==> src/rtl/multiword_add_sequencer.sv <==
// Multi-word add sequencer: feeds an external combinational 16-bit adder one
// slice per cycle (LSW first), chains the carry, and presents the assembled
// WORDS x 16-bit sum and final carry over a valid/ready output.
module multiword_add_sequencer #(
    parameter int WORDS = 4
) (
    input  logic                  clk,
    input  logic                  rst,
    input  logic                  in_valid,
    output logic                  in_ready,
    input  logic [16*WORDS-1:0]   in_a,
    input  logic [16*WORDS-1:0]   in_b,
    input  logic                  in_cin,
    output logic [15:0]           add_a,
    output logic [15:0]           add_b,
    output logic                  add_cin,
    input  logic [15:0]           add_sum,
    input  logic                  add_cout,
    output logic                  out_valid,
    input  logic                  out_ready,
    output logic [16*WORDS-1:0]   out_sum,
    output logic                  out_cout
);

    localparam int W     = 16 * WORDS;
    localparam int IDX_W = (WORDS > 1) ? $clog2(WORDS) : 1;
    localparam logic [IDX_W-1:0] LAST_IDX = IDX_W'(WORDS - 1);

    typedef enum logic [1:0] {
        S_IDLE,
        S_RUN,
        S_DONE
    } state_t;

    state_t             r_state;
    state_t             w_next;
    logic [IDX_W-1:0]   r_idx;
    logic [W-1:0]       r_a;
    logic [W-1:0]       r_b;
    logic [W-1:0]       r_sum;
    logic               r_carry;
    logic               w_last;
    logic               w_accept;
    logic [15:0]        w_a_slice;
    logic [15:0]        w_b_slice;

    assign w_last   = (r_idx == LAST_IDX);
    assign w_accept = (r_state == S_IDLE) && in_valid;

    // Current operand slices, selected purely from registered state so the
    // adder path starts at flops and never sees the raw input ports.
    assign w_a_slice = 16'(r_a >> {r_idx, 4'b0000});
    assign w_b_slice = 16'(r_b >> {r_idx, 4'b0000});

    // Result is always the registered sum/carry; only meaningful while out_valid.
    assign out_sum  = r_sum;
    assign out_cout = r_carry;

    // State register.
    always_ff @(posedge clk or posedge rst) begin
        if (rst) begin
            r_state <= S_IDLE;
        end else begin
            r_state <= w_next;
        end
    end

    // Next-state logic and state-decoded handshake/adder outputs.
    always_comb begin
        w_next    = r_state;
        in_ready  = 1'b0;
        out_valid = 1'b0;
        add_a     = 16'h0000;
        add_b     = 16'h0000;
        add_cin   = 1'b0;
        case (r_state)
            S_IDLE: begin
                in_ready = 1'b1;
                if (in_valid) begin
                    w_next = S_RUN;
                end
            end
            S_RUN: begin
                add_a   = w_a_slice;
                add_b   = w_b_slice;
                add_cin = r_carry;
                if (w_last) begin
                    w_next = S_DONE;
                end
            end
            S_DONE: begin
                out_valid = 1'b1;
                if (out_ready) begin
                    w_next = S_IDLE;
                end
            end
            default: begin
                w_next = S_IDLE;
            end
        endcase
    end

    // Operand capture, slice index advance, and per-slice sum/carry collection.
    always_ff @(posedge clk or posedge rst) begin
        if (rst) begin
            r_idx   <= '0;
            r_a     <= '0;
            r_b     <= '0;
            r_sum   <= '0;
            r_carry <= 1'b0;
        end else if (w_accept) begin
            r_a     <= in_a;
            r_b     <= in_b;
            r_carry <= in_cin;
            r_idx   <= '0;
        end else if (r_state == S_RUN) begin
            for (int i = 0; i < WORDS; i++) begin
                if (r_idx == IDX_W'(i)) begin
                    r_sum[16*i +: 16] <= add_sum;
                end
            end
            r_carry <= add_cout;
            if (!w_last) begin
                r_idx <= r_idx + 1'b1;
            end
        end
    end

endmodule
==> config.mk <==
export PLATFORM = asap7
export DESIGN_NAME = multiword_add_sequencer
export DESIGN_NICKNAME = d
export VERILOG_FILES = /design/src/rtl/multiword_add_sequencer.sv
export SDC_FILE = /design/constraint.sdc
export NUM_CORES = 1
export LEC_CHECK = 0
export ABC_AREA = 1
export BUFFER_PORTS_ARGS = -buffer_cell BUFx2_ASAP7_75t_R
export CAP_MARGIN = 25
export CELL_PAD_IN_SITES_DETAIL_PLACEMENT = 1
export CELL_PAD_IN_SITES_GLOBAL_PLACEMENT = 1
export CORE_MARGIN = 1
export CORE_UTILIZATION = 49
export CORNER = BC
export DETAILED_ROUTE_END_ITERATION = 8
export GPL_TIMING_DRIVEN = 0
export PLACE_DENSITY = 0.95
export SLEW_MARGIN = 20
export SYNTH_ARGS = -nofsm -noshare
export SYNTH_HDL_FRONTEND = slang
export SYNTH_SLANG_ARGS = --single-unit
==> constraint.sdc <==
# times in ps, capacitances in fF
create_clock -name clk -period 930 [get_ports clk]
set_input_delay 139.5 -clock clk [delete_from_list [all_inputs] [get_ports clk]]
set_output_delay 139.5 -clock clk [all_outputs]
set_load 1 [all_outputs]
==> asap7_excerpts/config.mk <==
# Excerpt of asap7/config.mk
# The design's config.mk overrides what is set with ?=.
export DONT_USE_CELLS          = *x1p*_ASAP7* *xp*_ASAP7*
export DONT_USE_CELLS          += SDF* ICG*
export MIN_ROUTING_LAYER       ?= M2
export MIN_CLK_ROUTING_LAYER   ?= M4
export MAX_ROUTING_LAYER       ?= M7
==> asap7_excerpts/tech.lef <==
# Excerpt of asap7/lef/asap7_tech_1x_201209.lef
LAYER M2
  TYPE ROUTING ;
  DIRECTION HORIZONTAL ;
  WIDTH 0.018 ;
  PITCH 0.045 0.036 ;
END M2
LAYER M3
  TYPE ROUTING ;
  DIRECTION VERTICAL ;
  PITCH 0.036 ;
  WIDTH 0.018 ;
END M3
LAYER M4
  TYPE ROUTING ;
  DIRECTION HORIZONTAL ;
  PITCH 0.048 ;
  WIDTH 0.024 ;
END M4
LAYER M5
  TYPE ROUTING ;
  DIRECTION VERTICAL ;
  PITCH 0.048 ;
  WIDTH 0.024 ;
END M5
LAYER M6
  TYPE ROUTING ;
  DIRECTION HORIZONTAL ;
  PITCH 0.064 ;
  WIDTH 0.032 ;
END M6
LAYER M7
  TYPE ROUTING ;
  DIRECTION VERTICAL ;
  PITCH 0.064 ;
  WIDTH 0.032 ;
  TYPE ROUTING ;
  DIRECTION VERTICAL ;
END M7
# Excerpt of asap7/lef/asap7sc7p5t_28_R_1x_220121a.lef
SITE asap7sc7p5t
  CLASS CORE ;
  SIZE 0.054 BY 0.270 ;
END asap7sc7p5t
==> asap7_excerpts/setRC.tcl <==
# Excerpt of asap7/setRC.tcl
# kohm/um and fF/um, for estimates until the routed wires are extracted.
set_layer_rc -layer M2 -resistance 4.62311E-02 -capacitance 1.84542E-01
set_layer_rc -layer M3 -resistance 3.63251E-02 -capacitance 1.53955E-01
set_layer_rc -layer M4 -resistance 2.03083E-02 -capacitance 1.89434E-01
set_layer_rc -layer M5 -resistance 1.93005E-02 -capacitance 1.71593E-01
set_layer_rc -layer M6 -resistance 1.18619E-02 -capacitance 1.76146E-01
set_layer_rc -layer M7 -resistance 1.25311E-02 -capacitance 1.47030E-01
set_wire_rc -signal -resistance 3.23151E-02 -capacitance 1.73323E-01
set_wire_rc -clock -resistance 5.13971E-02 -capacitance 1.44549E-01
==> asap7_excerpts/cells.lib <==
/* Excerpt of the cell library that the flow read, with its values unchanged. Cells: for some kinds
   of gate, the type with the most instances after synthesis (run 1). It also covers part of the
   worst setup path after layout (run 1). Delay tables are given for some arcs of that path, cut to
   the rows and columns near its slews and loads. Further tables are examples, with their first few
   index points only. All files have the units and conditions of the first. Other cells, attributes
   and tables are omitted. */
/* asap7/lib/NLDM/asap7sc7p5t_AO_RVT_FF_nldm_211120.lib.gz */
library (asap7sc7p5t_AO_RVT_FF_nldm_211120) {
  delay_model : table_lookup;
  capacitive_load_unit (1,ff);
  leakage_power_unit : "1pW";
  time_unit : "1ps";
  voltage_unit : "1V";
  input_threshold_pct_fall : 50;
  input_threshold_pct_rise : 50;
  nom_temperature : 0;
  nom_voltage : 0.77;
  output_threshold_pct_fall : 50;
  output_threshold_pct_rise : 50;
  slew_lower_threshold_pct_fall : 10;
  slew_lower_threshold_pct_rise : 10;
  slew_upper_threshold_pct_fall : 90;
  slew_upper_threshold_pct_rise : 90;
  operating_conditions (PVT_0P77V_0C) {
    process : 1;
    temperature : 0;
    voltage : 0.77;
  }
  lu_table_template (delay_template_7x7_x1) {
    variable_1 : input_net_transition;
    variable_2 : total_output_net_capacitance;
  }
  cell (AOI21x1_ASAP7_75t_R) {
    area : 0.11664;
    pin (Y) {
      direction : output;
      function : "(!A1 * !B) + (!A2 * !B)";
      timing () {
        related_pin : "A2";
        timing_sense : negative_unate;
        timing_type : combinational;
        cell_fall (delay_template_7x7_x1) {
          index_1 ("20, 40");
          index_2 ("0.36, 0.72");
          values ( \
            "7.27869, 8.257", \
            "8.80713, 10.0276" \
          );
        }
      }
    }
    pin (A1) {
      direction : input;
      capacitance : 1.23979;
    }
    pin (A2) {
      direction : input;
      capacitance : 1.08977;
    }
    pin (B) {
      direction : input;
      capacitance : 1.24162;
    }
  }
}
/* asap7/lib/NLDM/asap7sc7p5t_INVBUF_RVT_FF_nldm_220122.lib.gz */
library (asap7sc7p5t_INVBUF_RVT_FF_nldm_211120) {
  lu_table_template (delay_template_7x7_x1) {
    variable_1 : input_net_transition;
    variable_2 : total_output_net_capacitance;
  }
  cell (BUFx2_ASAP7_75t_R) {
    area : 0.0729;
    pin (Y) {
      direction : output;
      function : "A";
      timing () {
        related_pin : "A";
        timing_sense : positive_unate;
        timing_type : combinational;
        cell_fall (delay_template_7x7_x1) {
          index_1 ("10, 20");
          index_2 ("1.44, 2.88");
          values ( \
            "15.033, 17.2451", \
            "18.1586, 20.3794" \
          );
        }
      }
    }
    pin (A) {
      direction : input;
      capacitance : 0.577042;
    }
  }
  cell (BUFx4f_ASAP7_75t_R) {
    area : 0.11664;
    pin (Y) {
      direction : output;
      function : "A";
      timing () {
        related_pin : "A";
        timing_sense : positive_unate;
        timing_type : combinational;
        cell_fall (delay_template_7x7_x1) {
          index_1 ("10, 20");
          index_2 ("2.88, 5.76, 11.52, 23.04");
          values ( \
            "14.5053, 16.6978, 20.4654, 27.4395", \
            "17.5658, 19.7144, 23.497, 30.4303" \
          );
        }
      }
    }
    pin (A) {
      direction : input;
      capacitance : 1.08995;
    }
  }
  cell (INVx3_ASAP7_75t_R) {
    area : 0.0729;
    pin (Y) {
      direction : output;
      function : "!A";
      timing () {
        related_pin : "A";
        timing_sense : negative_unate;
        timing_type : combinational;
        cell_rise (delay_template_7x7_x1) {
          index_1 ("10, 20");
          index_2 ("2.88, 5.76");
          values ( \
            "7.24391, 9.95335", \
            "9.47072, 13.0249" \
          );
        }
      }
    }
    pin (A) {
      direction : input;
      capacitance : 1.95945;
    }
  }
}
/* asap7/lib/NLDM/asap7sc7p5t_OA_RVT_FF_nldm_211120.lib.gz */
library (asap7sc7p5t_OA_RVT_FF_nldm_211120) {
  lu_table_template (delay_template_7x7_x1) {
    variable_1 : input_net_transition;
    variable_2 : total_output_net_capacitance;
  }
  power_lut_template (power_template_7x7_x1) {
    variable_1 : input_transition_time;
    variable_2 : total_output_net_capacitance;
  }
  cell (OAI21x1_ASAP7_75t_R) {
    area : 0.11664;
    leakage_power () {
      value : 91.5746;
    }
    pin (Y) {
      direction : output;
      function : "(!A1 * !A2) + (!B)";
      timing () {
        related_pin : "A2";
        timing_sense : negative_unate;
        timing_type : combinational;
        cell_rise (delay_template_7x7_x1) {
          index_1 ("10, 20, 40");
          index_2 ("0.72, 1.44, 2.88, 5.76");
          values ( \
            "8.79694, 10.7015, 14.4116, 21.754", \
            "10.6223, 12.7978, 16.8088, 24.1873", \
            "13.2696, 15.9262, 20.5735, 28.794" \
          );
        }
      }
      internal_power () {
        related_pin : "B";
        when : "(!A1 * A2)";
        rise_power (power_template_7x7_x1) {
          index_1 ("5, 10");
          index_2 ("0.72, 1.44");
          values ( \
            "0.448331, 0.457", \
            "0.437945, 0.443176" \
          );
        }
      }
    }
    pin (A1) {
      direction : input;
      capacitance : 1.23921;
    }
    pin (A2) {
      direction : input;
      capacitance : 1.07892;
    }
    pin (B) {
      direction : input;
      capacitance : 1.37889;
    }
  }
}
/* asap7/lib/NLDM/asap7sc7p5t_SIMPLE_RVT_FF_nldm_211120.lib.gz */
library (asap7sc7p5t_SIMPLE_RVT_FF_nldm_250407) {
  lu_table_template (delay_template_7x7) {
    variable_1 : input_net_transition;
    variable_2 : total_output_net_capacitance;
  }
  cell (NAND2x1_ASAP7_75t_R) {
    area : 0.08748;
    cell_leakage_power : 73.0228;
    leakage_power () {
      value : 73.0228;
    }
    pin (Y) {
      direction : output;
      function : "(!A) + (!B)";
    }
    pin (A) {
      direction : input;
      capacitance : 1.07898;
    }
    pin (B) {
      direction : input;
      capacitance : 1.08055;
    }
  }
  cell (NOR2x1_ASAP7_75t_R) {
    area : 0.08748;
    cell_leakage_power : 45.8729;
    leakage_power () {
      value : 45.8729;
    }
    pin (Y) {
      direction : output;
      function : "(!A * !B)";
      timing () {
        related_pin : "B";
        timing_sense : negative_unate;
        timing_type : combinational;
        cell_fall (delay_template_7x7) {
          index_1 ("20, 40, 80");
          index_2 ("1.44, 2.88");
          values ( \
            "11.4265, 15.6103", \
            "14.5169, 20.0074", \
            "18.6409, 25.8586" \
          );
        }
      }
    }
    pin (A) {
      direction : input;
      capacitance : 1.08944;
    }
    pin (B) {
      direction : input;
      capacitance : 1.10419;
    }
  }
}
/* asap7/lib/NLDM/asap7sc7p5t_SEQ_RVT_FF_nldm_220123.lib */
library (asap7sc7p5t_SEQ_RVT_FF_nldm_220123) {
  lu_table_template (delay_template_7x7) {
    variable_1 : input_net_transition;
    variable_2 : total_output_net_capacitance;
  }
  power_lut_template (passive_power_template_7x1) {
    variable_1 : input_transition_time;
  }
  cell (DFFASRHQNx1_ASAP7_75t_R) {
    area : 0.37908;
    leakage_power () {
      value : 190.671;
    }
    pin (QN) {
      direction : output;
      function : "IQN";
      timing () {
        related_pin : "CLK";
        timing_sense : non_unate;
        timing_type : rising_edge;
        cell_fall (delay_template_7x7) {
          index_1 ("5, 10, 20, 40");
          index_2 ("0.72, 1.44");
          values ( \
            "36.5224, 40.4407", \
            "38.0546, 41.9779", \
            "40.8568, 44.7739", \
            "45.0069, 48.9207" \
          );
        }
      }
    }
    pin (CLK) {
      direction : input;
      capacitance : 0.503152;
      internal_power () {
        when : "(!D * !RESETN * !SETN * !QN)";
        rise_power (passive_power_template_7x1) {
          index_1 ("5, 10");
          values ( \
            "0.3345, 0.32966" \
          );
        }
      }
    }
    pin (D) {
      direction : input;
      capacitance : 0.623429;
    }
    pin (RESETN) {
      direction : input;
      capacitance : 0.802909;
    }
    pin (SETN) {
      direction : input;
      capacitance : 1.16446;
    }
    ff (IQN,IQNN) {
      clear : "!SETN";
      clocked_on : "CLK";
      next_state : "!D";
      preset : "!RESETN";
    }
  }
}
* Yosys cells after proc, flatten, opt, wreduce, memory -nomap -nowiden
Cells that the tools add are included.
** Storage, ports and cells
- Input port bits :: 150
- Register bits :: 197
- Output and inout port bits :: 100
- Word-level logic and storage cells :: 46
** Operators by class
- Mux-type cells :: 14
- Bitwise operators :: 1
- Equality and inequality tests :: 9
- Shift operators :: 2
- Add/sub/neg operators :: 1
- Reduce and logical (&&, ||, !) cells :: 10
** Operator list (number)
- right shift 64 x 6 -> 16 bit :: 2
- two-way mux 16 bit :: 2
- AND reduction 3 bit :: 5
- two-way mux 2 bit :: 6
- == test 2 bit (second input constant) :: 3
- inequality test 2 bit (second input constant) :: 3
- one-hot mux 2 bit (3 select lines) :: 1
- two-way mux 1 bit :: 5
- == test 2 x 1 -> 1 bit (second input constant) :: 2
- zero test 2 bit :: 2
- adder 2 x 1 -> 2 bit (second input constant) :: 1
- inequality test 2 x 1 -> 1 bit (second input constant) :: 1
- AND reduction 2 bit :: 1
- nonzero test 2 bit :: 1
- logical AND 1 bit :: 1
- NOT 1 bit :: 1

* Longest topological paths before layout
Gate-level depths: netlist (run 1).
- Depth after elaboration :: 4
- Gate-level depth with buffers :: 7
- Gate-level depth less buffers :: 5

* Worst setup path after synthesis (run 1)
Ideal clock, no wire load.
- Path kind :: register to output
- From :: reg r_idx[0]
- To :: out add_a[12]
- Data arrival time :: 149.0 ps
- Buffers on the path :: 3
- Path slack :: 641.5 ps
- Required time :: 790.5 ps
- Cell stages (with the launch flop) :: 8
- Cell sequence :: DFFASRHQNx1 -> BUFx4f -> INVx3 -> BUFx3 -> BUFx2 -> NOR2x1 -> OAI21x1 -> AOI21x1
** On the way
- Word-level cells in the longest chain between the ends :: 2
** Ends and longest elaborated chain
- start: declaration :: line 37 : logic [IDX_W-1:0] r_idx;
- start signal: assignment :: line 124 : r_idx <= r_idx + 1'b1;
- right shift 64 x 6 -> 16 bit :: line 52 : assign w_a_slice = 16'(r_a >> {r_idx, 4'b0000});
- two-way mux 16 bit :: line 76 : case (r_state)
- end: declaration :: line 14 : output logic [15:0] add_a,
No other way between the ends.

* Final worst setup path (run 1)
- From :: reg r_idx[0]
- To :: out add_a[9]
Same word-level chain as after synthesis.

* Use of the excerpt's cells after synthesis (run 1)
** Instances and area
- OAI21x1 :: number 260, area 30.326 um^2
- DFFASRHQNx1 :: number 197, area 74.679 um^2
- NOR2x1 :: number 145, area 12.685 um^2
- NAND2x1 :: number 143, area 12.510 um^2
- AOI21x1 :: number 49, area 5.715 um^2
- BUFx2 :: number 36, area 2.624 um^2
- BUFx4f :: number 5, area 0.583 um^2
- INVx3 :: number 1, area 0.073 um^2
- types not in the excerpt (13) :: number 190, area 17.452 um^2
- total :: number 1026, area 156.648 um^2

* Worst setup path after layout (run 1), arc by arc
With extracted wires. A load is pins plus wire; the timer also models wire resistance, so a delay can differ from the table's value at that load.
** Launch
- Path kind :: register to output
- Launch clock arrival :: 63.7 ps
** Arcs
- DFFASRHQNx1 :: arc CLK->QN, edge in and out rise->fall, wire delay to the input 0.0 ps, input slew 14.2 ps, fanout 1, load 1.12 fF, arc delay 41.4 ps, arrival at the output 105.1 ps
- BUFx4f :: arc A->Y, edge in and out fall->fall, wire delay to the input 0.1 ps, input slew 16.9 ps, fanout 5, load 8.14 fF, arc delay 19.8 ps, arrival at the output 125.1 ps
- INVx3 :: arc A->Y, edge in and out fall->rise, wire delay to the input 1.0 ps, input slew 14.9 ps, fanout 4, load 4.85 fF, arc delay 10.2 ps, arrival at the output 136.3 ps
- BUFx3 :: arc A->Y, edge in and out rise->rise, wire delay to the input 0.7 ps, input slew 14.2 ps, fanout 10, load 11.77 fF, arc delay 23.2 ps, arrival at the output 160.3 ps
- BUFx2 :: arc A->Y, edge in and out rise->rise, wire delay to the input 1.0 ps, input slew 28.5 ps, fanout 10, load 14.71 fF, arc delay 34.7 ps, arrival at the output 195.9 ps
- NOR2x1 :: arc B->Y, edge in and out rise->fall, wire delay to the input 3.8 ps, input slew 51.7 ps, fanout 1, load 1.58 fF, arc delay 16.2 ps, arrival at the output 216.0 ps
- OAI21x1 :: arc A2->Y, edge in and out fall->rise, wire delay to the input 0.3 ps, input slew 19.4 ps, fanout 1, load 2.57 fF, arc delay 15.6 ps, arrival at the output 231.9 ps
- AOI21x1 :: arc A2->Y, edge in and out rise->fall, wire delay to the input 0.6 ps, input slew 22.2 ps, fanout 1, load 0.67 fF, arc delay 8.3 ps, arrival at the output 240.8 ps
- BUFx2 :: arc A->Y, edge in and out fall->fall, wire delay to the input 0.0 ps, input slew 12.7 ps, fanout 1, load 2.50 fF, arc delay 17.2 ps, arrival at the output 258.1 ps
** End of the path
- Data arrival time :: 258.8 ps
- Required time :: 790.5 ps
- Path slack :: 531.7 ps

==> Flow_metrics.wiki, run 1 <==
{| class="wikitable"
! Metric !! Value
|-
| Cell chain of the critical path || BUFx4f > INVx3 > BUFx3 > BUFx2 > NOR2x1 > OAI21x1 > AOI21x1 > BUFx2
|-
| Flop and latch count out of synthesis || between 150 and 200
|-
| Number of cell rows || between 60 and 70
|-
| Inserted Diodes || 0
|-
| Net count, final || 1644
|-
| Post-DP HPWL || around 3.2 mm
|-
| Number of inserted filler cells in the final layout || 2277
|-
| Type of element launching the critical path || register
|-
| Post-route core utilization || between 60% and 70%
|-
| Clock root buffer || BUFx4
|-
| Die Span X || 19.9 um
|-
| Via count of the routed design || around 11000
|-
| First drt pass iteration count || 4
|-
| Peak supply drop || between 3 and 4 mV
|-
| Reg power frac || between 30% and 40%
|-
| Relative max-transition margin || between 60% and 70%
|-
| Iteration-0 DRC Markers || around 190
|-
| CTS tree || built
|-
| RR Endpoint || out_sum[8]$_DFFE_PP0P_
|-
| CP max FO || 10
|-
| CP startpoint || r_idx[0]$_DFFE_PP0P_
|-
| Number of maximum-capacitance constraint violations || 0
|-
| Sum of routed wire length over all layers || between 3 and 4 mm
|-
| Area enclosed by the die boundary || slightly below 400 sq um
|-
| Category of the critical setup timing path || reg2out
|-
| H-tree levels || 4
|-
| Clock network power share || 12.8%
|-
| Setup Total Neg Slack || 0 ps
|-
| Clock Sinks || 197
|-
| Setup repair after global routing missed its margin || false
|-
| Post-CTS clock slew at the launch and capture registers of the worst setup and hold paths || between 15 and 20 ps
|-
| Part of the cycle the worst path needs || a little over two fifths
|-
| Part of the power in combinational logic || roughly 53%
|-
| Inserted Clock Buffers || 17
|-
| CTS-repair resized insts || 0
|-
| Share of synthesized area occupied by flip-flops and latches || 47.7%
|-
| Crit-path leading delay family || buffers and inverters
|-
| Share of layout cells above drive strength 1 || ~27%
|-
| Post-synthesis cell count || 1026
|-
| Critical Path End Type || primary output
|-
| Synth Cell Area || 157 sq um
|-
| Number of setup violations in the final report || 0
|-
| Critical path arrival || between 200 and 300 ps
|-
| Worst skew pair latency || approximately 64 ps
|-
| Worst reg2reg startpoint || r_idx[1]$_DFFE_PP0P_
|-
| Status || finished, final reports clean
|-
| Most common cell on crit path || BUFx2
|-
| Number of global-route vias before repair || 11000
|-
| Final critical-path required period || approximately 400 ps
|-
| Switching share of power || 46.6%
|-
| Max stage delay cell, worst path || DFFASRHQNx1
|-
| Maximum root-to-sink buffer count || 2
|-
| Total global routing overflow || 0
|-
| Die H || a little under 20 um
|-
| Cts-stage hold buffer count || 0
|-
| Synth-to-Final Area Change || 24.3%
|-
| Global-route wire length before repair || 6.00 mm
|-
| Stages on worst setup path || 8
|-
| Post-route antenna net violation count || 0
|-
| Final standard cell count with taps included and fillers excluded || 1637
|-
| Input/output buffers || 249
|-
| Highest cell delay on the worst timing path || ~41 ps
|-
| Clock tree skew after final layout || roughly 3.8 ps
|-
| Commonest non-fill, non-tap cell in the layout || BUFx2
|-
| Total Power Consumption || 1970 uW
|-
| CP Data Required Time || around 790 ps
|-
| Wire length per cell after detailed routing || 2.38 um
|-
| Transition time at the pin with the least slew margin || 109 ps
|-
| Total DRC errors in the routed layout || 0
|-
| Tot GR Track Use || about 12%
|-
| Global placement routability congestion || a little under 0.6
|-
| Number of pins with negative max-slew slack in the final report || 0
|-
| Post-CTS setup buffer count || 0
|-
| Bufs and invs on worst path || 5
|-
| Critical Path Sink || add_a[9]
|-
| Count of warnings emitted by yosys || 1
|-
| Switching pwr || 917 uW
|-
| I/O pin total || 250
|-
| Internal power summed over all cells || 1050 uW
|-
| Instance count after placement with tap cells included || about 1600
|-
| Number of library cell types mapped by synthesis || 21
|-
| Worst Reg2Reg Path Length in Cells || 7
|-
| Ratio of routed vias to standard cells || between 6 and 7
|-
| Mean area per synthesized cell || roughly 0.15 sq um
|-
| Maximum achievable frequency || between 2000 and 3000 MHz
|-
| Worst-case register-to-register setup slack || around 730 ps
|-
| Pin count of the biggest net entering global routing || between 40 and 50
|-
| Static power due to leakage || a little under 0.09 uW
|-
| Area of the core region || roughly 310 sq um
|-
| Final Hold Violating Endpoints || 0
|-
| Class of the tightest hold or removal check || reg2reg
|-
| Power density cells || 10100 nW/um^2
|-
| Initial core utilization || 50.1%
|-
| Leading cell types in the layout, fill and taps excluded || 286 x BUFx2, 260 x OAI21x1, 197 x DFFASRHQNx1, 197 x TIEHIx1, 145 x NOR2x1
|}
[through the flow]
| step | setup slack (ps) | instance area (sq um) | hold WS [ps] |
|---|---|---|---|
| floorplan | 418 | 165 | 38.2 |
| global placement | 309 | 187 | 39.1 |
| detailed placement | 601 | 188 | 39.4 |
| CTS | 531 | 195 | 39.6 |
| global route | 521 | 195 | 40.3 |
| finish | 532 | 195 | 39.3 |
[cell families after synthesis]
family / synth area share [%]
AOI/OAI and AO/OA: 23.1
buffers and inverters: 6.71
DFF: 47.7
other: 0.0279
and+or+nand+nor: 22.5
[cell usage after synthesis]
master / count / area, sq um
BUFx4f: 5 / 0.583
NAND3x1: 17 / 2.73
BUFx12f: 3 / 0.787
AND2x2: 1 / 0.0875
BUFx3: 27 / 2.36
OR2x2: 1 / 0.0875
INVx2: 3 / 0.175
NAND2x1: 143 / 12.5
DFFASRHQNx1: 197 / 74.7
BUFx4: 1 / 0.102
INVx3: 1 / 0.0729
NAND2x2: 26 / 3.79
OAI21x1: 260 / 30.3
INVx1: 85 / 3.72
NOR2x1: 145 / 12.7
TIEHIx1: 1 / 0.0437
NOR2x2: 23 / 3.35
INVx4: 1 / 0.0875
AOI21x1: 49 / 5.72
BUFx2: 36 / 2.62
AO22x1: 1 / 0.131
[power by group through the flow]
stage | Combinational, uW | Clock (uW) | Sequential [uW]
6_report | 1040 | 252 | 677
5_1_grt | 1090 | 263 | 685
4_1_cts | 1050 | 253 | 677
3_5_place_dp | 1040 | 0 | 684
3_3_place_gp | 1020 | 0 | 688
2_1_floorplan | 815 | 0 | 673
[worst register-to-register path, stage by stage, from the launching register on]
cell         delay, ps
DFFASRHQNx1         49
BUFx12f             21
AND2x2              18
BUFx4f              17
NAND2x2             29
BUFx12f             25
NOR2x2              17
NOR2x2               8
[sequential cells by signal, summed over array words and instances (netlist names)]
register,count
out_sum,64
r_b,64
r_idx,2
r_a,64
out_cout,1
r_state,2
[worst min path at each step]
stage,slack (ps),depth (start not counted),to,startpoint
2_1_floorplan,38,1,r_a[0]$_DFFE_PP0P_,r_a[0]$_DFFE_PP0P_
3_3_place_gp,39,1,r_b[18]$_DFFE_PP0P_,r_b[18]$_DFFE_PP0P_
3_5_place_dp,39,1,r_a[6]$_DFFE_PP0P_,r_a[6]$_DFFE_PP0P_
4_1_cts,40,1,r_a[42]$_DFFE_PP0P_,r_a[42]$_DFFE_PP0P_
5_1_grt,40,1,r_a[55]$_DFFE_PP0P_,r_a[55]$_DFFE_PP0P_
6_report,39,1,r_b[32]$_DFFE_PP0P_,r_b[32]$_DFFE_PP0P_
[layout make-up]
| type | instances | area, sq um | area share, % |
|---|---|---|---|
| flip-flops and latches | 197 | 74.7 | 38.4 |
| multi-input cells | 666 | 71.4 | 36.7 |
| repair buffers | 253 | 19.4 | 9.98 |
| tie cells | 197 | 8.62 | 4.43 |
| plain buffers | 72 | 6.46 | 3.32 |
| inverters | 90 | 4.08 | 2.10 |
| well taps | 130 | 3.79 | 1.95 |
| clock buffers | 19 | 3.67 | 1.89 |
| clock inverters | 13 | 2.57 | 1.32 |
[per-layer routing]
metal  share of wire [%]  vias up  track usage, %  wire, um
M1                     -     3993               -         -
M2                    32     6132            26.5      1250
M3                    52      746            26.6      2010
M4                    12      144            3.29       456
M5                   4.4        0            3.31       170
M6                     0        0               0         0
M7                     0        -               0         0
Note: power is estimated with default switching activity, not from simulation.
==> run 2: changes to the inputs <==
--- a/config.mk
+++ b/config.mk
@@ -11,11 +11,11 @@
 export CELL_PAD_IN_SITES_DETAIL_PLACEMENT = 1
 export CELL_PAD_IN_SITES_GLOBAL_PLACEMENT = 1
 export CORE_MARGIN = 1
-export CORE_UTILIZATION = 49
+export CORE_UTILIZATION = 41
 export CORNER = BC
 export DETAILED_ROUTE_END_ITERATION = 8
 export GPL_TIMING_DRIVEN = 0
-export PLACE_DENSITY = 0.95
+export PLACE_DENSITY = 0.88
 export SLEW_MARGIN = 20
 export SYNTH_ARGS = -nofsm -noshare
 export SYNTH_HDL_FRONTEND = slang
==> constraint.sdc (replaced) <==
# times in ps, capacitances in fF
create_clock -name clk -period 360 [get_ports clk]
set_input_delay 54 -clock clk [delete_from_list [all_inputs] [get_ports clk]]
set_output_delay 54 -clock clk [all_outputs]
set_load 1 [all_outputs]
==> run 2 against run 1 <==
Compared with the run above:
- sequential share of layout area fell by 1.7 points
- global-route usage fell by 0.38 points
- non-clock buffer count rose by 130
- final cell count rose by 8.8%
- sequential cell count did not move
- first-iteration DRC count fell by 35%
- utilization fell by 8.4 points
- clock-buffer cell count fell by 1
- critical endpoint is now add_a[4]
==> Flow_metrics.wiki, run 2 (synthesized netlist as in run 1, its figures left out) <==
{| class="wikitable"
! Metric !! Value
|-
| Global Route M4 Usage || 3.47% (was 3.29%)
|-
| Total global routing overflow || 0 (unchanged)
|-
| Post-CTS clock slew at the launch and capture registers of the worst setup and hold paths || 14 ps (was 17 ps)
|-
| Register area || 74.7 sq um (unchanged)
|-
| Sum of routed wire length over all layers || 4.44 mm (was 3.89 mm)
|-
| CTS-repair resized insts || 0 (unchanged)
|-
| Relative max-transition margin || 54.6% (was 65.8%)
|-
| First drt pass iteration count || 4 (unchanged)
|-
| Setup repair after global routing missed its margin || false (unchanged)
|-
| Part of the cycle the worst path needs || between 80 and 90%
|-
| Static power due to leakage || 0.0935 uW (was 0.0883 uW)
|-
| CP max FO || 10 (unchanged)
|-
| Placed inst area || 188 sq um (about the same)
|-
| Synth-to-Final Area Change || 30.2% (was 24.3%)
|-
| Iteration-0 DRC Markers || 121 (was 186)
|-
| Critical Path End Type || primary output (unchanged)
|-
| Clock root buffer || BUFx4 (unchanged)
|-
| Part of the power in combinational logic || 53.3% (was 52.8%)
|-
| Category of the critical setup timing path || reg2out (unchanged)
|-
| Initial core utilization || 41.3% (was 50.1%)
|-
| Global-route wire length before repair || 6.72 mm (was 6.00 mm)
|-
| Leading cell types in the layout, fill and taps excluded || 417 x BUFx2, 260 x OAI21x1, 197 x DFFASRHQNx1, 197 x TIEHIx1, 145 x NOR2x1 (was 286 x BUFx2, 260 x OAI21x1, 197 x DFFASRHQNx1, 197 x TIEHIx1, 145 x NOR2x1)
|-
| Post-CTS setup buffer count || 0 (unchanged)
|-
| Ratio of routed vias to standard cells || 6.61 (was 6.73)
|-
| Inserted Clock Buffers || 17 (unchanged)
|-
| Type of element launching the critical path || register (unchanged)
|-
| Die Span X || 21.5 um (was 19.9 um)
|-
| Share of layout cells above drive strength 1 || 33.2% (was 27.5%)
|-
| CTS tree || built (unchanged)
|-
| Pin count of the biggest net entering global routing || 78 (was 47)
|-
| Switching share of power || 46.8% (was 46.6%)
|-
| Setup Total Neg Slack || 0 ps (unchanged)
|-
| Class of the tightest hold or removal check || in2reg (was reg2reg)
|-
| Number of inserted filler cells in the final layout || 2624 (was 2277)
|-
| Area enclosed by the die boundary || 464 sq um (was 395 sq um)
|-
| Most utilized layer in the global route result || M3 (unchanged)
|-
| Number of maximum-capacitance constraint violations || 0 (unchanged)
|-
| Global Route M2 Usage || 25.5% (was 26.5%)
|-
| H-tree levels || 4 (unchanged)
|-
| Clock tree skew after final layout || 4.26 ps (was 3.82 ps)
|-
| Reg power frac || 33.9% (was 34.4%)
|-
| Internal power summed over all cells || 2740 uW (was 1050 uW)
|-
| Commonest non-fill, non-tap cell in the layout || BUFx2 (unchanged)
|-
| Number of pins with negative max-slew slack in the final report || 0 (unchanged)
|-
| Via count of the routed design || 11800 (was 11000)
|-
| Combined area of the multi-input logic cells || 71.4 sq um (unchanged)
|-
| Maximum achievable frequency || approximately 3200 MHz
|-
| M3 usage || 25.5% (was 26.6%)
|-
| Status || finished, final reports clean (unchanged)
|-
| Number of global-route vias before repair || 11500 (was 11000)
|-
| Post-route antenna net violation count || 0 (unchanged)
|-
| Post-DP HPWL || 3.24 mm (was 3.20 mm)
|-
| Input/output buffers || 249 (unchanged)
|-
| Number of setup violations in the final report || 0 (unchanged)
|-
| Post-Layout Inst Area || 204 sq um (was 195 sq um)
|-
| I/O pin total || 250 (unchanged)
|-
| Switching pwr || 2410 uW (was 917 uW)
|-
| Power density cells || 25300 nW/um^2 (was 10100 nW/um^2)
|-
| Peak supply drop || 6.66 mV (was 3.38 mV)
|-
| Final Hold Violating Endpoints || 0 (unchanged)
|-
| Maximum root-to-sink buffer count || 2 (unchanged)
|-
| Global placement routability congestion || 0.547 (was 0.591)
|-
| Number of cell rows || 72 (was 65)
|-
| Area of the core region || 379 sq um (was 313 sq um)
|-
| Transition time at the pin with the least slew margin || 145 ps (was 109 ps)
|-
| Clock Sinks || 197 (unchanged)
|-
| Critical path arrival || 259 ps (about the same)
|-
| Inserted Diodes || 0 (unchanged)
|-
| CP Data Required Time || 306 ps (was 791 ps)
|-
| Clock network power share || 12.8% (about the same)
|-
| Tot GR Track Use || 11.9% (was 12.3%)
|-
| Final critical-path required period || about 310 ps
|-
| Worst skew pair latency || 66 ps (was 64 ps)
|-
| Net count, final || 1774 (was 1644)
|-
| Total DRC errors in the routed layout || 0 (unchanged)
|-
| Die H || 21.5 um (was 19.9 um)
|-
| Wire length per cell after detailed routing || 2.49 um (was 2.38 um)
|}
-- run 2: cell types whose count changed in the layout (fill, tap and decap cells not counted), sizes merged --
| cell | before | now |
|---|---|---|
| BUF | 344 | 473 |
| INV | 97 | 99 |
| CKINVDC | 6 | 5 |
-- run 2: through the flow --
stage / instances / utilization [%] / setup slack (ps) / hold WS [ps] / total power (uW)
6_report: 1781 / 53.8 / 47.5 / 3.82 / 5150
3_3_place_gp: 1615 / 49.5 / 43.7 / 39.0 / 4440
3_5_place_dp: 1617 / 49.7 / 116 / 39.4 / 4480
4_1_cts: 1776 / 53.7 / 42.3 / 0.460 / 5160
5_1_grt: 1781 / 53.8 / 36.0 / 0.0792 / 5340
2_1_floorplan: 1222 / - / 124 / 38.2 / 3840
-- run 2: what timing repair did --
item                                    CTS  global route
endpoints found under the hold margin   126             7
hold buffers                            127             5
endpoints found under the setup margin    0             0
-- run 2: power by group through the flow --
stage	Sequential [uW]	Combinational, uW	Clock (uW)
floorplan	1730	2100	0
global placement	1770	2670	0
detailed placement	1770	2710	0
CTS	1750	2760	661
global route	1770	2880	685
finish	1750	2750	657
-- run 2: path summary, 6_finish.rpt --
kind | depth (start not counted) | slack (ps) | from | endpoint
max in group asynchronous | 5 | 229 | rst | r_b[52]$_DFFE_PP0P_
min | 3 | 4 | in_a[49] | r_a[49]$_DFFE_PP0P_
max | 7 | 47 | r_idx[0]$_DFFE_PP0P_ | add_a[4]
max reg2reg | 7 | 163 | r_idx[1]$_DFFE_PP0P_ | out_sum[4]$_DFFE_PP0P_
min in group asynchronous | 3 | 8 | rst | out_sum[36]$_DFFE_PP0P_
min reg2reg | 1 | 39 | r_b[49]$_DFFE_PP0P_ | r_b[49]$_DFFE_PP0P_
-- run 2: layout make-up --
type	count	share of cell area, %
clock inverters	14	1.19
repair buffers	383	13.9
inverters	90	2.02
flip-flops and latches	197	36.6
well taps	144	2.06
clock buffers	18	1.77
plain buffers	72	3.17
tie cells	197	4.23
multi-input cells	666	35.0
-- run 2: per-layer routing --
layer	part of all wire [%]	wire (um)	up-vias
M7	0	0	-
M6	0	0	2
M5	4.0	177	2
M4	10	464	153
M3	52	2310	782
M2	34	1490	6584
M1	-	-	4253
-- run 2: worst max-delay path: stages (launching register included) --
cell	delay, ps
DFFASRHQNx1	42
BUFx4f	19
BUFx2	29
BUFx2	37
NOR2x1	15
OAI21x1	14
AOI21x1	12
BUFx2	17
==> run 3: changes to the inputs <==
--- a/config.mk
+++ b/config.mk
@@ -11,11 +11,12 @@
 export CELL_PAD_IN_SITES_DETAIL_PLACEMENT = 1
 export CELL_PAD_IN_SITES_GLOBAL_PLACEMENT = 1
 export CORE_MARGIN = 1
-export CORE_UTILIZATION = 41
+export CORE_UTILIZATION = 42
 export CORNER = BC
+export CTS_BUF_LIST = BUFx4_ASAP7_75t_R BUFx8_ASAP7_75t_R
 export DETAILED_ROUTE_END_ITERATION = 8
 export GPL_TIMING_DRIVEN = 0
-export PLACE_DENSITY = 0.88
+export PLACE_DENSITY = 0.89
 export SLEW_MARGIN = 20
 export SYNTH_ARGS = -nofsm -noshare
 export SYNTH_HDL_FRONTEND = slang
==> run 3 against run 2 <==
Compared with the run above:
- final area decreased by 4.6%
- combinational power decreased by 2%
- worst setup slack got worse by 0.22 ps
- via count decreased by 6.7%
- critical endpoint is now add_a[12]
- largest cell class unchanged
- largest power group unchanged
==> Flow_metrics.wiki, run 3 (synthesized netlist as in run 1, its figures left out) <==
{| class="wikitable"
! Metric !! Value
|-
| Worst skew pair latency || 63 ps (was 66 ps)
|-
| Number of maximum-capacitance constraint violations || 0 (unchanged)
|-
| Tot GR Track Use || 10.8% (was 11.9%)
|-
| Class of the tightest hold or removal check || in2reg (unchanged)
|-
| Final critical-path required period || 313 ps (about the same)
|-
| Number of pins with negative max-slew slack in the final report || 0 (unchanged)
|-
| Peak supply drop || 8.03 mV (was 6.66 mV)
|-
| Relative max-transition margin || 63.5% (was 54.6%)
|-
| Most common cell on crit path || BUFx2 (unchanged)
|-
| Net count, final || 1667 (was 1774)
|-
| Global-route wire length before repair || 6.07 mm (was 6.72 mm)
|-
| Total DRC errors in the routed layout || 0 (unchanged)
|-
| Critical path arrival || 259 ps (about the same)
|-
| Post-DP HPWL || 3.22 mm (was 3.24 mm)
|-
| Leading cell types in the layout, fill and taps excluded || 309 x BUFx2, 260 x OAI21x1, 197 x DFFASRHQNx1, 197 x TIEHIx1, 145 x NOR2x1 (was 417 x BUFx2, 260 x OAI21x1, 197 x DFFASRHQNx1, 197 x TIEHIx1, 145 x NOR2x1)
|-
| Commonest non-fill, non-tap cell in the layout || BUFx2 (unchanged)
|-
| Initial core utilization || 42.4% (was 41.3%)
|-
| Post-route antenna net violation count || 0 (unchanged)
|-
| Type of element launching the critical path || register (unchanged)
|-
| Cell chain of the critical path || BUFx4f > BUFx2 > BUFx2 > NOR2x1 > OAI21x1 > AOI21x1 > BUFx2 (unchanged)
|-
| Critical Path End Type || primary output (unchanged)
|-
| Input/output buffers || 249 (unchanged)
|-
| CP max FO || 10 (unchanged)
|-
| Setup Total Neg Slack || 0 ps (unchanged)
|-
| Iteration-0 DRC Markers || 184 (was 121)
|-
| First drt pass iteration count || 4 (unchanged)
|-
| CTS tree || built (unchanged)
|-
| Static power due to leakage || 0.0881 uW (was 0.0935 uW)
|-
| Power density cells || 25600 nW/um^2 (was 25300 nW/um^2)
|-
| Wire length per cell after detailed routing || 2.37 um (was 2.49 um)
|-
| Maximum root-to-sink buffer count || 2 (unchanged)
|-
| Global Route M4 Usage || 3.34% (was 3.47%)
|-
| Number of global-route vias before repair || 10700 (was 11500)
|-
| Hold path depth || 3 (unchanged)
|-
| Clock Sinks || 197 (unchanged)
|-
| Area of the core region || 370 sq um (was 379 sq um)
|-
| Post-route core utilization || 52.6% (was 53.8%)
|-
| Part of the cycle the worst path needs || 86.9% (was 86.8%)
|-
| Number of cell rows || 71 (was 72)
|-
| Setup repair after global routing missed its margin || false (unchanged)
|-
| Most utilized layer in the global route result || M2 (was M3)
|-
| Highest cell delay on the worst timing path || 43 ps (was 42 ps)
|-
| Synth-to-Final Area Change || 24.2% (was 30.2%)
|-
| Total global routing overflow || 0 (unchanged)
|-
| Max stage delay cell, worst path || DFFASRHQNx1 (unchanged)
|-
| CP Data Required Time || 306 ps (about the same)
|-
| I/O pin total || 250 (unchanged)
|-
| Global Route M2 Usage || 24.0% (was 25.5%)
|-
| Via count of the routed design || 11000 (was 11800)
|-
| Worst Reg2Reg Path Length in Cells || 7 (unchanged)
|-
| Clock tree skew after final layout || 5.16 ps (was 4.26 ps)
|-
| Number of setup violations in the final report || 0 (unchanged)
|-
| M3 usage || 22.5% (was 25.5%)
|-
| Final Hold Violating Endpoints || 0 (unchanged)
|-
| Category of the critical setup timing path || reg2out (unchanged)
|-
| Global placement routability congestion || 0.557 (was 0.547)
|-
| Maximum achievable frequency || 3200 MHz (about the same)
|-
| H-tree levels || 4 (unchanged)
|-
| Post-CTS clock slew at the launch and capture registers of the worst setup and hold paths || 18 ps (was 14 ps)
|-
| Worst-case register-to-register setup slack || 161 ps (was 163 ps)
|-
| Status || finished, final reports clean (unchanged)
|-
| Area enclosed by the die boundary || 454 sq um (was 464 sq um)
|-
| Inserted Clock Buffers || 17 (unchanged)
|-
| Share of layout cells above drive strength 1 || 28.6% (was 33.2%)
|-
| Post-CTS setup buffer count || 0 (unchanged)
|-
| Die Span X || 21.3 um (was 21.5 um)
|-
| Inserted Diodes || 0 (unchanged)
|-
| Clock root buffer || BUFx4 (unchanged)
|-
| Ratio of routed vias to standard cells || 6.57 (was 6.61)
|-
| Sum of routed wire length over all layers || 3.96 mm (was 4.44 mm)
|-
| Die H || 21.3 um (was 21.5 um)
|-
| Pin count of the biggest net entering global routing || 66 (was 78)
|-
| Transition time at the pin with the least slew margin || 117 ps (was 145 ps)
|}
run 3: cell types whose count changed in the layout (fill, tap and decap cells not counted), sizes merged:
cell / before / now
CKINVDC: 5 / 0
INV: 99 / 102
BUF: 473 / 368
run 3: area by class of cell:
| class | instances | area (sq um) |
|---|---|---|
| Buffer | 72 | 6.46 |
| Clock buffer | 20 | 3.28 |
| Clock inverter | 12 | 0.977 |
| Fill cell | 2525 | 175 |
| Inverter | 90 | 4.11 |
| Multi-Input combinational cell | 666 | 71.4 |
| Sequential cell | 197 | 74.7 |
| Tap cell | 142 | 4.14 |
| Tie cell | 197 | 8.62 |
| Timing Repair Buffer | 276 | 20.9 |
run 3: repair_timing:
action                                  CTS  global route
hold buffers                              1            23
endpoints found under the setup margin    0             0
hold endpoints to repair                  3            23
gates resized for setup                   0             0
run 3: layer usage:
layer / vias up / routed length (um)
M3: 637 / 2010
M2: 6177 / 1430
M5: 0 / 128
M4: 136 / 387
M6: 0 / 0
M1: 4039 / -
M7: - / 0
run 3: critical path, delay by kind of cell, from the launching register on:
kind / cells / cell delay, ps
buf+inv: 4 / 101
compound gates: 2 / 32
flops: 1 / 43
simple gates: 1 / 16
run 3: path summary, 6_finish.rpt:
check,start,to
worst max-delay path,r_idx[0]$_DFFE_PP0P_,add_a[12]
worst min-delay path,in_a[37],r_a[37]$_DFFE_PP0P_
worst max register to register,r_idx[1]$_DFFE_PP0P_,out_sum[8]$_DFFE_PP0P_
worst min register to register,r_a[51]$_DFFE_PP0P_,r_a[51]$_DFFE_PP0P_
max in group asynchronous,rst,r_b[48]$_DFFE_PP0P_
min in group asynchronous,rst,r_a[25]$_DFFE_PP0P_
run 3: where the power goes:
| group | switching (uW) | internal (uW) |
|---|---|---|
| logic | 1710 | 975 |
| registers | 311 | 1430 |
| clock network | 304 | 253 |
| total | 2330 | 2660 |
run 3: metrics by stage:
step	power [uW]	cells	instance area (sq um)	setup WS (ps)	hold slack (ps)
final	4990	1672	195	47.2	3.50
after global routing	5180	1672	195	37.8	0.00525
after CTS	5020	1649	193	45.4	0.0718
after detailed placement	4470	1616	189	116	39.4
after global placement	4430	1613	188	45.6	39.1
after floorplan	3840	1222	165	124	38.2
